--- config.mk ---
export PLATFORM = asap7
export DESIGN_NAME = pio_bus_cycle_ctrl
export DESIGN_NICKNAME = d
export VERILOG_FILES = /design/src/rtl/pio_bus_cycle_ctrl.sv
export SDC_FILE = /design/constraint.sdc
export NUM_CORES = 1
export LEC_CHECK = 0
export ABC_AREA = 1
export BUFFER_PORTS_ARGS = -buffer_cell BUFx2_ASAP7_75t_R
export CAP_MARGIN = 20
export CORE_UTILIZATION = 60
export CORNER = BC
export DETAILED_ROUTE_END_ITERATION = 7
export PLACE_DENSITY_LB_ADDON = 0.2
export SLEW_MARGIN = 5
export SYNTH_ARGS = -nofsm -noshare
export SYNTH_HDL_FRONTEND = slang
export SYNTH_SLANG_ARGS = --single-unit
--- constraint.sdc ---
# times in ps, capacitances in fF
create_clock -name clk -period 340 [get_ports clk]
set_input_delay 51 -clock clk [delete_from_list [all_inputs] [get_ports clk]]
set_output_delay 51 -clock clk [all_outputs]
set_load 2 [all_outputs]
--- src/rtl/pio_bus_cycle_ctrl.sv ---
// Bus-cycle controller for the FF8000-FFBFFF peripheral window: conditions the 68000 strobes,
// latches address/direction for the PIO decoder, times wait states and raises DTACK or BERR.
module pio_bus_cycle_ctrl #(
  parameter int unsigned WS0     = 1,
  parameter int unsigned WS1     = 3,
  parameter int unsigned WS2     = 2,
  parameter int unsigned WS3     = 1,
  parameter int unsigned TIMEOUT = 255
) (
  input  logic        clk,
  input  logic        reset,
  input  logic        as_n,
  input  logic        uds_n,
  input  logic        lds_n,
  input  logic        cpu_rw_n,
  input  logic [23:1] cpu_addr,
  input  logic        usb_ready,
  output logic        cs,
  output logic        rw_n,
  output logic [2:0]  adm,
  output logic [1:0]  adl,
  output logic        dtack_n,
  output logic        berr_n
);

  typedef enum logic [2:0] {
    StIdle,
    StSetup,
    StActive,
    StAck,
    StBerr
  } state_e;

  localparam logic [7:0] Ws0Cnt      = 8'(WS0);
  localparam logic [7:0] Ws1Cnt      = 8'(WS1);
  localparam logic [7:0] Ws2Cnt      = 8'(WS2);
  localparam logic [7:0] Ws3Cnt      = 8'(WS3);
  localparam logic [7:0] TimeoutLast = 8'(TIMEOUT - 1);

  state_e     state_q, state_d;
  logic [7:0] wait_q, wait_d;
  logic [7:0] tmo_q, tmo_d;
  logic       as_meta_q, as_s_q;
  logic       uds_meta_q, uds_s_q;
  logic       lds_meta_q, lds_s_q;
  logic       cs_q, cs_d;
  logic       rw_q, rw_d;
  logic [2:0] adm_q, adm_d;
  logic [1:0] adl_q, adl_d;
  logic       dtack_q, dtack_d;
  logic       berr_q, berr_d;

  logic       as_s;
  logic       ds_s;
  logic       win_hit;
  logic       tmo_hit;
  logic       usb_region;
  logic [7:0] ws_sel;
  logic       unused_addr;

  assign as_s = as_s_q;
  assign ds_s = uds_s_q & lds_s_q;  // low when either data strobe is low

  // The address is stable while as_n is low, so decoding it unsynchronised is safe.
  assign win_hit     = (cpu_addr[23:15] == 9'h1FF) && !cpu_addr[14];
  assign unused_addr = ^{cpu_addr[11:8], cpu_addr[5:1]};

  assign tmo_hit    = (tmo_q == TimeoutLast);
  assign usb_region = (adm_q[1:0] == 2'd2);

  always_comb begin
    ws_sel = Ws0Cnt;
    unique case (adm_q[1:0])
      2'd0:    ws_sel = Ws0Cnt;
      2'd1:    ws_sel = Ws1Cnt;
      2'd2:    ws_sel = Ws2Cnt;
      2'd3:    ws_sel = Ws3Cnt;
      default: ws_sel = Ws0Cnt;
    endcase
  end

  always_comb begin
    state_d = state_q;
    wait_d  = wait_q;
    tmo_d   = tmo_q;
    rw_d    = rw_q;
    adm_d   = adm_q;
    adl_d   = adl_q;

    unique case (state_q)
      StIdle: begin
        tmo_d = 8'd0;
        if (!as_s && win_hit) begin
          state_d = StSetup;
          rw_d    = cpu_rw_n;
          adm_d   = cpu_addr[14:12];
          adl_d   = cpu_addr[7:6];
        end
      end
      StSetup: begin
        tmo_d = tmo_q + 8'd1;
        if (as_s) begin
          state_d = StIdle;
        end else if (tmo_hit) begin
          state_d = StBerr;
        end else if (rw_q || !ds_s) begin
          state_d = StActive;
          wait_d  = ws_sel;
        end
      end
      StActive: begin
        tmo_d  = tmo_q + 8'd1;
        wait_d = (wait_q != 8'd0) ? wait_q - 8'd1 : 8'd0;
        // Abort beats timeout, and timeout beats acknowledge.
        if (as_s) begin
          state_d = StIdle;
        end else if (tmo_hit) begin
          state_d = StBerr;
        end else if ((wait_q == 8'd0) && (!usb_region || usb_ready)) begin
          state_d = StAck;
        end
      end
      StAck: begin
        if (as_s) state_d = StIdle;
      end
      StBerr: begin
        if (as_s) state_d = StIdle;
      end
      default: state_d = StIdle;
    endcase

    // Outputs are registered from the next state so they change on the transition edge.
    cs_d    = (state_d == StActive) || (state_d == StAck);
    dtack_d = (state_d != StAck);
    berr_d  = (state_d != StBerr);
  end

  always_ff @(posedge clk) begin
    if (reset) begin
      as_meta_q  <= 1'b1;
      as_s_q     <= 1'b1;
      uds_meta_q <= 1'b1;
      uds_s_q    <= 1'b1;
      lds_meta_q <= 1'b1;
      lds_s_q    <= 1'b1;
    end else begin
      as_meta_q  <= as_n;
      as_s_q     <= as_meta_q;
      uds_meta_q <= uds_n;
      uds_s_q    <= uds_meta_q;
      lds_meta_q <= lds_n;
      lds_s_q    <= lds_meta_q;
    end
  end

  always_ff @(posedge clk) begin
    if (reset) begin
      state_q <= StIdle;
      wait_q  <= 8'd0;
      tmo_q   <= 8'd0;
      cs_q    <= 1'b0;
      rw_q    <= 1'b1;
      adm_q   <= 3'd0;
      adl_q   <= 2'd0;
      dtack_q <= 1'b1;
      berr_q  <= 1'b1;
    end else begin
      state_q <= state_d;
      wait_q  <= wait_d;
      tmo_q   <= tmo_d;
      cs_q    <= cs_d;
      rw_q    <= rw_d;
      adm_q   <= adm_d;
      adl_q   <= adl_d;
      dtack_q <= dtack_d;
      berr_q  <= berr_d;
    end
  end

  assign cs      = cs_q;
  assign rw_n    = rw_q;
  assign adm     = adm_q;
  assign adl     = adl_q;
  assign dtack_n = dtack_q;
  assign berr_n  = berr_q;

  a_ack_berr_exclusive : assert property (@(posedge clk) disable iff (reset)
    !(!dtack_q && !berr_q));

  a_idle_cs_low : assert property (@(posedge clk) disable iff (reset)
    (state_q == StIdle) |-> !cs_q);

endmodule

==> flow_summary.toml, run 1 <==
[sta]
period_minus_slack_ps = 199
finClkSkew_ps = 3.23
tightest_slew_ps = 80.5
fin_setup_tns_ps = 0
final.period_utilization = 0.587
grt_setup_unrepaired = "no"
slew_headroom = 0.749
clock.fmax_ghz = 5.01
setup_viol = 0
final-max-slew-violation-count = 0
finalHoldViolCount = 0

[synthesis]
synth_cell_types = 25
ys_warn_count = 1
synthCells = 215
avgSynthCellArea_sq_um = 0.123
syn-num-nets = 245
syn_area_sq_um = 26.4
synth_seq_cells = 33
seq_area_frac_synth = 0.364

[place]
placed_area_sq_um = 29.4
routabilityCongestion = 0.517
place_hpwl_microns = 305
portBuffers = 29

[clock_tree]
cts_sinks = 33
cts_resized = 0
clock-root-buffer = "BUFx2"
clockBufferDepth = 2
clk_pin_slew_ps = 25
clk_latency_ps = 39
cts_tree = "built"
cts_hold_buf = 0
cts.htree.levels = 2
numCtsBuffers = 5
cts_setup_buffers = 0

[hold_path]
min_from = "cpu_rw_n"
min_path_type = "in -> reg"

[worst_setup_path]
endpoint_kind = "flip-flop"
worstPathRequired_ps = 365
r2r-start = "state_q[2]"
critPathMaxFanout = 8
cp-start-kind = "flip-flop"
startpoint = "state_q[2]"
setup.reg_to_reg.worst_slack_ps = 141
arrival_ps = 225
critPathKind = "reg -> reg"

[cells_and_area]
layout_common_cells = "34 x INVx1, 34 x NAND2x1, 34 x BUFx2"
drive_above_1_share = 0.263
multi_input_area_sq_um = 14.7
area_growth_pct = 14.1
n_fill_cell = 220
register_area_sq_um = 9.62
finish.instance_area_sq_um = 30.2
antenna_cells = 0
final_nets = 276

[pwr]
p_clk_frac = 0.376
p_int_mw = 0.195
switching_power_mw = 0.0608
switching_share = 0.238
ir_worst_vdd_mv = 1.82
p_per_area_nw_per_um2 = 8480
pwr-share-comb = 0.050
p_leak_nw = 18.8
p_seq_frac = 0.574

[global_routing]
grt_max_degree = 20
grt_pass1_vias = 1666
gr-usage-all-layers = 0.0687
overflow = 0
grt_first_pass_wirelength_microns = 665

[drt]
via_count = 1688
wl_per_cell_microns = 1.26
first_iter_violations = 56
drt_first_pass_iters = 2
finalWirelength_microns = 373
vias_per_cell = 5.72
ant_nets = 0
drc = 0

[die]
die_width_microns = 8.64
dieArea_sq_um = 74.6
row_count = 24
coreArea_sq_um = 42.7
initial_utilization = 0.619
fp.dieH_microns = 8.64
ioPinCount = 39

[run_status]
status = "complete, no violations"

[flow_run]
drv_cap = 0
## synth_stat cells, drive strengths merged
| cell type | number | area (sq um) |
|---|---|---|
| OR4 | 2 | 0.204 |
| AND2 | 9 | 0.787 |
| XOR2 | 3 | 0.481 |
| AND3 | 11 | 0.962 |
| NAND3 | 4 | 0.642 |
| DFFHQN | 33 | 9.62 |
| AOI21 | 16 | 1.87 |
| OR2 | 6 | 0.525 |
| NOR3 | 2 | 0.321 |
| OA21 | 2 | 0.204 |
| NOR2 | 15 | 1.37 |
| AOI221 | 1 | 0.204 |
| OA211 | 2 | 0.233 |
| OAI22 | 1 | 0.146 |
| OAI21 | 23 | 2.68 |
| INV | 36 | 1.60 |
| AO21 | 6 | 0.525 |
| BUF | 5 | 0.525 |
| AND4 | 1 | 0.102 |
| NAND2 | 37 | 3.41 |
## registers in the layout, indices dropped and copies added, names as in the netlist
register	count
tmo_q	8
wait_q	8
adm	3
state_q	3
adl	2
as_meta_q	1
as_s	1
berr_n	1
dtack_n	1
lds_meta_q	1
lds_s_q	1
rw_n	1
uds_meta_q	1
uds_s_q	1
## critical path, stage by stage (launching register included)
cell      delay, ps
DFFHQNx1         60
NAND2x2          28
NOR2x2           16
NAND2x2          18
NAND2x2          18
AOI21x1          24
NAND2x1          11
AOI21x1           9
## final timing paths
check | endpoint | depth (start not counted)
setup reg to reg | wait_q[0] | 7
hold / removal | rw_n | 3
hold reg to reg | as_s | 1
setup / recovery | wait_q[0] | 7
## kinds of logic (layout without fill, tap and decap cells)
family                 Yosys count  after routing  synth area share
AND/OR/NAND/NOR                 87             87             0.315
XOR/XNOR                         3              3            0.0182
AO/OA/AOI/OAI                   51             51             0.222
buffers and inverters           41             73            0.0806
flip-flops                      33             33             0.364
## per-layer routing
metal / global-route usage / routed length, microns / part of all wire / vias up
M1: - / - / - / 744
M2: 0.140 / 152 / 0.41 / 879
M3: 0.130 / 178 / 0.48 / 51
M4: 0.0414 / 31 / 0.083 / 14
M5: 0.0251 / 11 / 0.029 / 0
M6: 0 / 0 / 0 / 0
M7: 0 / 0 / 0 / -
## metrics by stage
step | hold slack (ps) | util | worst slack (ps) | instances | power (mW)
final | 22.6 | 0.706 | 141 | 295 | 0.256
after global routing | 20.8 | 0.706 | 132 | 295 | 0.261
after CTS | 22.1 | 0.706 | 141 | 295 | 0.257
after detailed placement | 31.0 | 0.689 | 127 | 287 | 0.166
after global placement | 30.6 | 0.689 | 127 | 287 | 0.166
after floorplan | 30.4 | - | 168 | 215 | 0.160
## layout make-up
type | count | share of cell area
repair buffers | 29 | 0.0701
flip-flops and latches | 33 | 0.319
clock inverters | 2 | 0.00484
multi-input cells | 141 | 0.486
well taps | 48 | 0.0464
inverters | 36 | 0.0532
clock buffers | 6 | 0.0198
## power by group through the flow
stage,sequential [mW],combinational (mW),clock [mW]
2_1_floorplan,0.153,0.00704,0
3_3_place_gp,0.153,0.0129,0
3_5_place_dp,0.153,0.0130,0
4_1_cts,0.147,0.0129,0.0972
5_1_grt,0.147,0.0134,0.101
6_report,0.147,0.0129,0.0960
Power figures use the tool's default switching activity.
==> run 2: changes to the inputs <==
- ABC_AREA: 1 -> 0
- CORE_UTILIZATION: 60 -> 49
- clock period: 340 -> 170 ps (I/O delays scaled with it)
==> run 2 against run 1 <==
- total power grew 100%
- register-to-register slack lost 160 ps
- largest power group unchanged
- the flow now finishes with violations (negative setup slack)
- global-route usage grew 0.31 points
- design area grew 0.53%
==> flow_summary.toml, run 2 <==
[die]
ioPinCount = 39
die_width_microns = 8.80
coreArea_sq_um = 43.7
fp.dieH_microns = 8.80
dieArea_sq_um = 77.5
row_count = 24
initial_utilization = 0.519

[synthesis]
synth_flop_cell = "DFFHQNx1"
synthMostInstantiatedCell = "DFFHQNx1"
synth_seq_cells = 33
syn_area_sq_um = 22.7
avgSynthCellArea_sq_um = 0.131
async_flop_share = 0
syn-num-nets = 203
ys_top_cells_by_count = "33 x DFFHQNx1, 21 x INVx1, 16 x AO21x1, 16 x NAND2x1, 10 x OR2x2"
synth_top_area_share = 0.424
synthCells = 173
synth_cell_types = 31
seq_area_frac_synth = 0.424
ys_warn_count = 1
yosysTopAreaCell = "DFFHQNx1"
yosys-top-cells-area = "DFFHQNx1 42%, AO21x1 6.2%, NAND2x1 6.2%"

[drt]
via_count = 1767
vias_per_cell = 6.03
finalWirelength_microns = 433
highest_layer = "M5"
drt_first_pass_iters = 3
wl_per_cell_microns = 1.48
ant_nets = 0
dr_wl_m4_microns = 26
first_iter_violations = 34
m3RoutedLength_microns = 222
drc = 0
drt-m2-wl_microns = 158

[run_status]
violations = "negative setup slack"
status = "complete, but fails checks"

[sta]
clock.fmax_ghz = 5.22
fin_setup_tns_ps = -136
hold_slack_ps = 6.69
final.period_utilization = 1.13
slew_headroom = 0.830
final-max-slew-violation-count = 0
finClkSkew_ps = 2.69
setup_viol = 9
tightest_slew_ps = 54.5
period_minus_slack_ps = 192
grt_setup_unrepaired = "yes"
finalHoldViolCount = 0
finalWorstSetupSlack_ps = -21.7

[worst_setup_path]
endpoint_kind = "flip-flop"
crit_chain = "OR3x1, OR5x1, AO33x2, BUFx3, AO21x1, AOI21x1"
worstPathRequired_ps = 196
arrival_ps = 218
slowest_delay_ps = 41
critPathKind = "reg -> reg"
cp-start-kind = "flip-flop"
crit_buf_inv = 1
critPathMaxFanout = 5
cp_slowest_cell = "DFFHQNx1"
critPathTopFamily = "compound AO/OA/AOI/OAI gates"

[cells_and_area]
layout_common_cells = "38 x BUFx3, 37 x BUFx2, 31 x DFFHQNx1"
reg.largest.list = "tmo_q: 8 flops, wait_q: 8 flops"
mostFrequentLayoutCell = "BUFx3"
final_nets = 274
finish.instance_area_sq_um = 30.3
drive_above_1_share = 0.469
n_fill_cell = 225
area_growth_pct = 33.6
stdcell_count = 293
antenna_cells = 0

[clock_tree]
clk_pin_slew_ps = 23
clk_latency_ps = 37
cts.htree.levels = 2
cts_tree = "built"
cts_sinks = 33
numCtsBuffers = 5
clock-root-buffer = "BUFx2"
clockBufferDepth = 2

[place]
portBuffers = 29
routabilityCongestion = 0.543
dp.cells = 277
place_hpwl_microns = 345
placed_area_sq_um = 28.7

[hold_path]
min_path_type = "in -> reg"

[pwr]
p_per_area_nw_per_um2 = 17200
ir_worst_vdd_mv = 4.73
p_total_mw = 0.522
p_leak_nw = 22.4

[global_routing]
gr-usage-all-layers = 0.0717
grt_pass1_vias = 1742
grt_first_pass_wirelength_microns = 712
grt_max_degree = 15
overflow = 0

[flow_run]
drv_cap = 0
-- run 2: worst paths after layout --
kind / slack (ps) / to / depth (start not counted) / startpoint
worst max-delay path: -22 / wait_q[1] / 6 / tmo_q[2]
worst min-delay path: 7 / adl[1] / 2 / cpu_addr[7]
worst max register to register: -22 / wait_q[1] / 6 / tmo_q[2]
worst min register to register: 31 / uds_s_q / 1 / uds_meta_q
-- run 2: per-stage QoR --
stage	setup WS, ps	util
5_1_grt	-26.3	0.693
2_1_floorplan	-26.5	-
4_1_cts	-20.8	0.684
3_3_place_gp	-17.4	0.655
3_5_place_dp	-20.0	0.655
6_report	-21.7	0.693
-- run 2: per-layer routing --
metal / GRT usage / vias to the layer above
M1: - / 743
M2: 0.140 / 915
M3: 0.148 / 78
M4: 0.0295 / 31
M5: 0.0309 / 0
M6: 0 / 0
M7: 0 / -
-- run 2: final cells by class --
| type | instances | area [sq um] | area share |
|---|---|---|---|
| Clock buffer | 8 | 0.831 | 0.0274 |
| Inverter | 22 | 0.991 | 0.0327 |
| Multi-Input combinational cell | 110 | 11.5 | 0.379 |
| Sequential cell | 33 | 9.65 | 0.318 |
| Tap cell | 48 | 1.40 | 0.0462 |
| Timing Repair Buffer | 72 | 5.95 | 0.196 |
-- run 2: kinds of logic (layout without fill, tap and decap cells) --
group / Yosys count / count (layout) / share of synthesized area
fa+ha+maj: 1 / 1 / 0.00578
flops: 33 / 33 / 0.424
xor+xnor: 3 / 3 / 0.0212
compound gates: 48 / 48 / 0.238
buf+inv: 30 / 102 / 0.0720
simple gates: 58 / 58 / 0.238
-- run 2: what timing repair did --
action / CTS / global route
setup endpoints to repair: 12 / 17
hold endpoints to repair: 3 / 0
pin swaps: 3 / 5
hold buffers: 3 / 0
gates resized for setup: 3 / 2
setup buffers: 1 / 4
-- run 2: power by group --
group / total, mW / internal (mW) / switching [mW]
logic: 0.0240 / 0.0136 / 0.0104
clock network: 0.205 / 0.107 / 0.0980
registers: 0.293 / 0.292 / 0.00118
total: 0.522 / 0.413 / 0.110
==> run 3: changes to the inputs <==
- CORE_UTILIZATION: 49 -> 51
- CTS_BUF_LIST: unset -> BUFx8_ASAP7_75t_R
- SETUP_SLACK_MARGIN: unset -> 10.0
==> run 3 against run 2 <==
- the run still ends with negative setup slack unresolved
- via count decreased by 3.5%
- critical endpoint unchanged
- design area fell by 1.7%
- clock power rose by 36%
- routed wire length is 5.1% lower
==> flow_summary.toml, run 3 (same netlist as run 2, synthesis figures left out) <==
[drt]
wl_per_cell_microns = 1.46
first_iter_violations = 18
via_count = 1706
ant_nets = 0
drt_first_pass_iters = 2
m3RoutedLength_microns = 194
vias_per_cell = 6.05
drt-m2-wl_microns = 164
dr_wl_m4_microns = 42
drc = 0
finalWirelength_microns = 411

[global_routing]
grt_pass1_vias = 1706
overflow = 0
grt_first_pass_wirelength_microns = 713
gr-usage-all-layers = 0.0729
grt_max_degree = 12

[worst_setup_path]
crit_chain = "OR3x1, OR5x1, AO33x2, BUFx6f, AO21x1, AOI21x1"
r2r_cells = 6
setup.reg_to_reg.worst_slack_ps = -15
crit_path_end = "wait_q[1]"
critPathMaxFanout = 8
endpoint_kind = "flip-flop"
r2r-end = "wait_q[1]"
arrival_ps = 211
r2r-start = "tmo_q[4]"
worstPathRequired_ps = 197
cp-start-kind = "flip-flop"
slowest_delay_ps = 38
critPathKind = "reg -> reg"
startpoint = "tmo_q[4]"
cp_slowest_cell = "DFFHQNx1"

[clock_tree]
clock-root-buffer = "BUFx8"
numCtsBuffers = 5
clk_pin_slew_ps = 11
clockBufferDepth = 2
cts_hold_buf = 0
cts_sinks = 33
clk_latency_ps = 36
cts.htree.levels = 2
cts_tree = "built"

[pwr]
ir_worst_vdd_mv = 4.23
p_leak_nw = 21.7
switching_share = 0.207
p_per_area_nw_per_um2 = 20000
p_seq_frac = 0.496
p_clk_frac = 0.466
switching_power_mw = 0.124
p_int_mw = 0.473
pwr-share-comb = 0.038

[cells_and_area]
drive_above_1_share = 0.440
layout_common_cells = "33 x DFFHQNx1, 29 x BUFx2, 29 x BUFx3"
n_fill_cell = 221
antenna_cells = 0
area_growth_pct = 31.4
stdcell_count = 282
final_core_util = 0.692
final_nets = 263
mostFrequentLayoutCell = "DFFHQNx1"
reg.largest.list = "tmo_q: 8 flops, wait_q: 8 flops"

[sta]
fin_setup_tns_ps = -84.4
finalHoldViolCount = 0
setup_viol = 8
finClkSkew_ps = 1.86
grt_setup_unrepaired = "yes"
finalWorstSetupSlack_ps = -14.7
period_minus_slack_ps = 185
slew_headroom = 0.858
clock.fmax_ghz = 5.42
final.period_utilization = 1.09
tightest_slew_ps = 45.4
hold_slack_ps = 2.69
final-max-slew-violation-count = 0

[die]
ioPinCount = 39
fp.dieH_microns = 8.67
row_count = 24
dieArea_sq_um = 75.2
die_width_microns = 8.67
initial_utilization = 0.527
coreArea_sq_um = 43.0

[place]
dp.cells = 271
routabilityCongestion = 0.524
portBuffers = 29
place_hpwl_microns = 326

[hold_path]
min_from = "lds_n"
min_path_type = "in -> reg"

[run_status]
status = "complete, but fails checks"
violations = "negative setup slack"

[flow_run]
drv_cap = 0
run 3: layer usage:
layer  vias up  part of all wire  GRT usage
M6           0                 0          0
M4          13              0.10     0.0405
M7           -                 0          0
M3          76              0.47      0.135
M5           0             0.022     0.0260
M2         896              0.40      0.155
M1         721                 -          -
run 3: worst min path at each step:
stage | to | slack, ps | cells past startpoint
detailed placement | uds_s_q | 31 | 1
floorplan | as_meta_q | 30 | 1
global placement | uds_s_q | 30 | 1
CTS | as_meta_q | 3 | 2
finish | lds_meta_q | 3 | 2
global route | uds_meta_q | 2 | 2
run 3: layout make-up:
type / instances / area, sq um / share of cell area
Inverter: 22 / 0.977 / 0.0328
Timing Repair Buffer: 61 / 5.09 / 0.171
Clock buffer: 6 / 1.05 / 0.0352
Clock inverter: 2 / 0.160 / 0.00538
Multi-Input combinational cell: 110 / 11.5 / 0.386
Sequential cell: 33 / 9.62 / 0.323
Tap cell: 48 / 1.40 / 0.0470
run 3: stage by stage:
| stage | total power [mW] | area (sq um) | setup slack (ps) |
|---|---|---|---|
| after detailed placement | 0.328 | 28.3 | -15.3 |
| after global placement | 0.327 | 28.3 | -14.4 |
| after global routing | 0.608 | 29.8 | -18.7 |
| after floorplan | 0.315 | 22.9 | -26.5 |
| final | 0.597 | 29.8 | -14.7 |
| after CTS | 0.599 | 29.7 | -13.0 |
run 3: timing repair:
item,CTS,global route
endpoints found under the setup margin,13,13
setup buffers,2,1
gates resized for setup,0,0
pin swaps,3,1
run 3: power groups by stage:
| stage | clock network, mW | logic (mW) | registers, mW |
|---|---|---|---|
| after global routing | 0.289 | 0.0235 | 0.296 |
| after CTS | 0.280 | 0.0226 | 0.296 |
| after floorplan | 0 | 0.0103 | 0.305 |
| after global placement | 0 | 0.0222 | 0.305 |
| final | 0.278 | 0.0224 | 0.296 |
| after detailed placement | 0 | 0.0226 | 0.305 |
run 3: critical path, delay by kind of cell (launching register included):
family                 cells  cell delay [ps]
buffers and inverters      1               16
AO/OA/AOI/OAI              3               59
AND/OR/NAND/NOR            2               59
flip-flops                 1               38
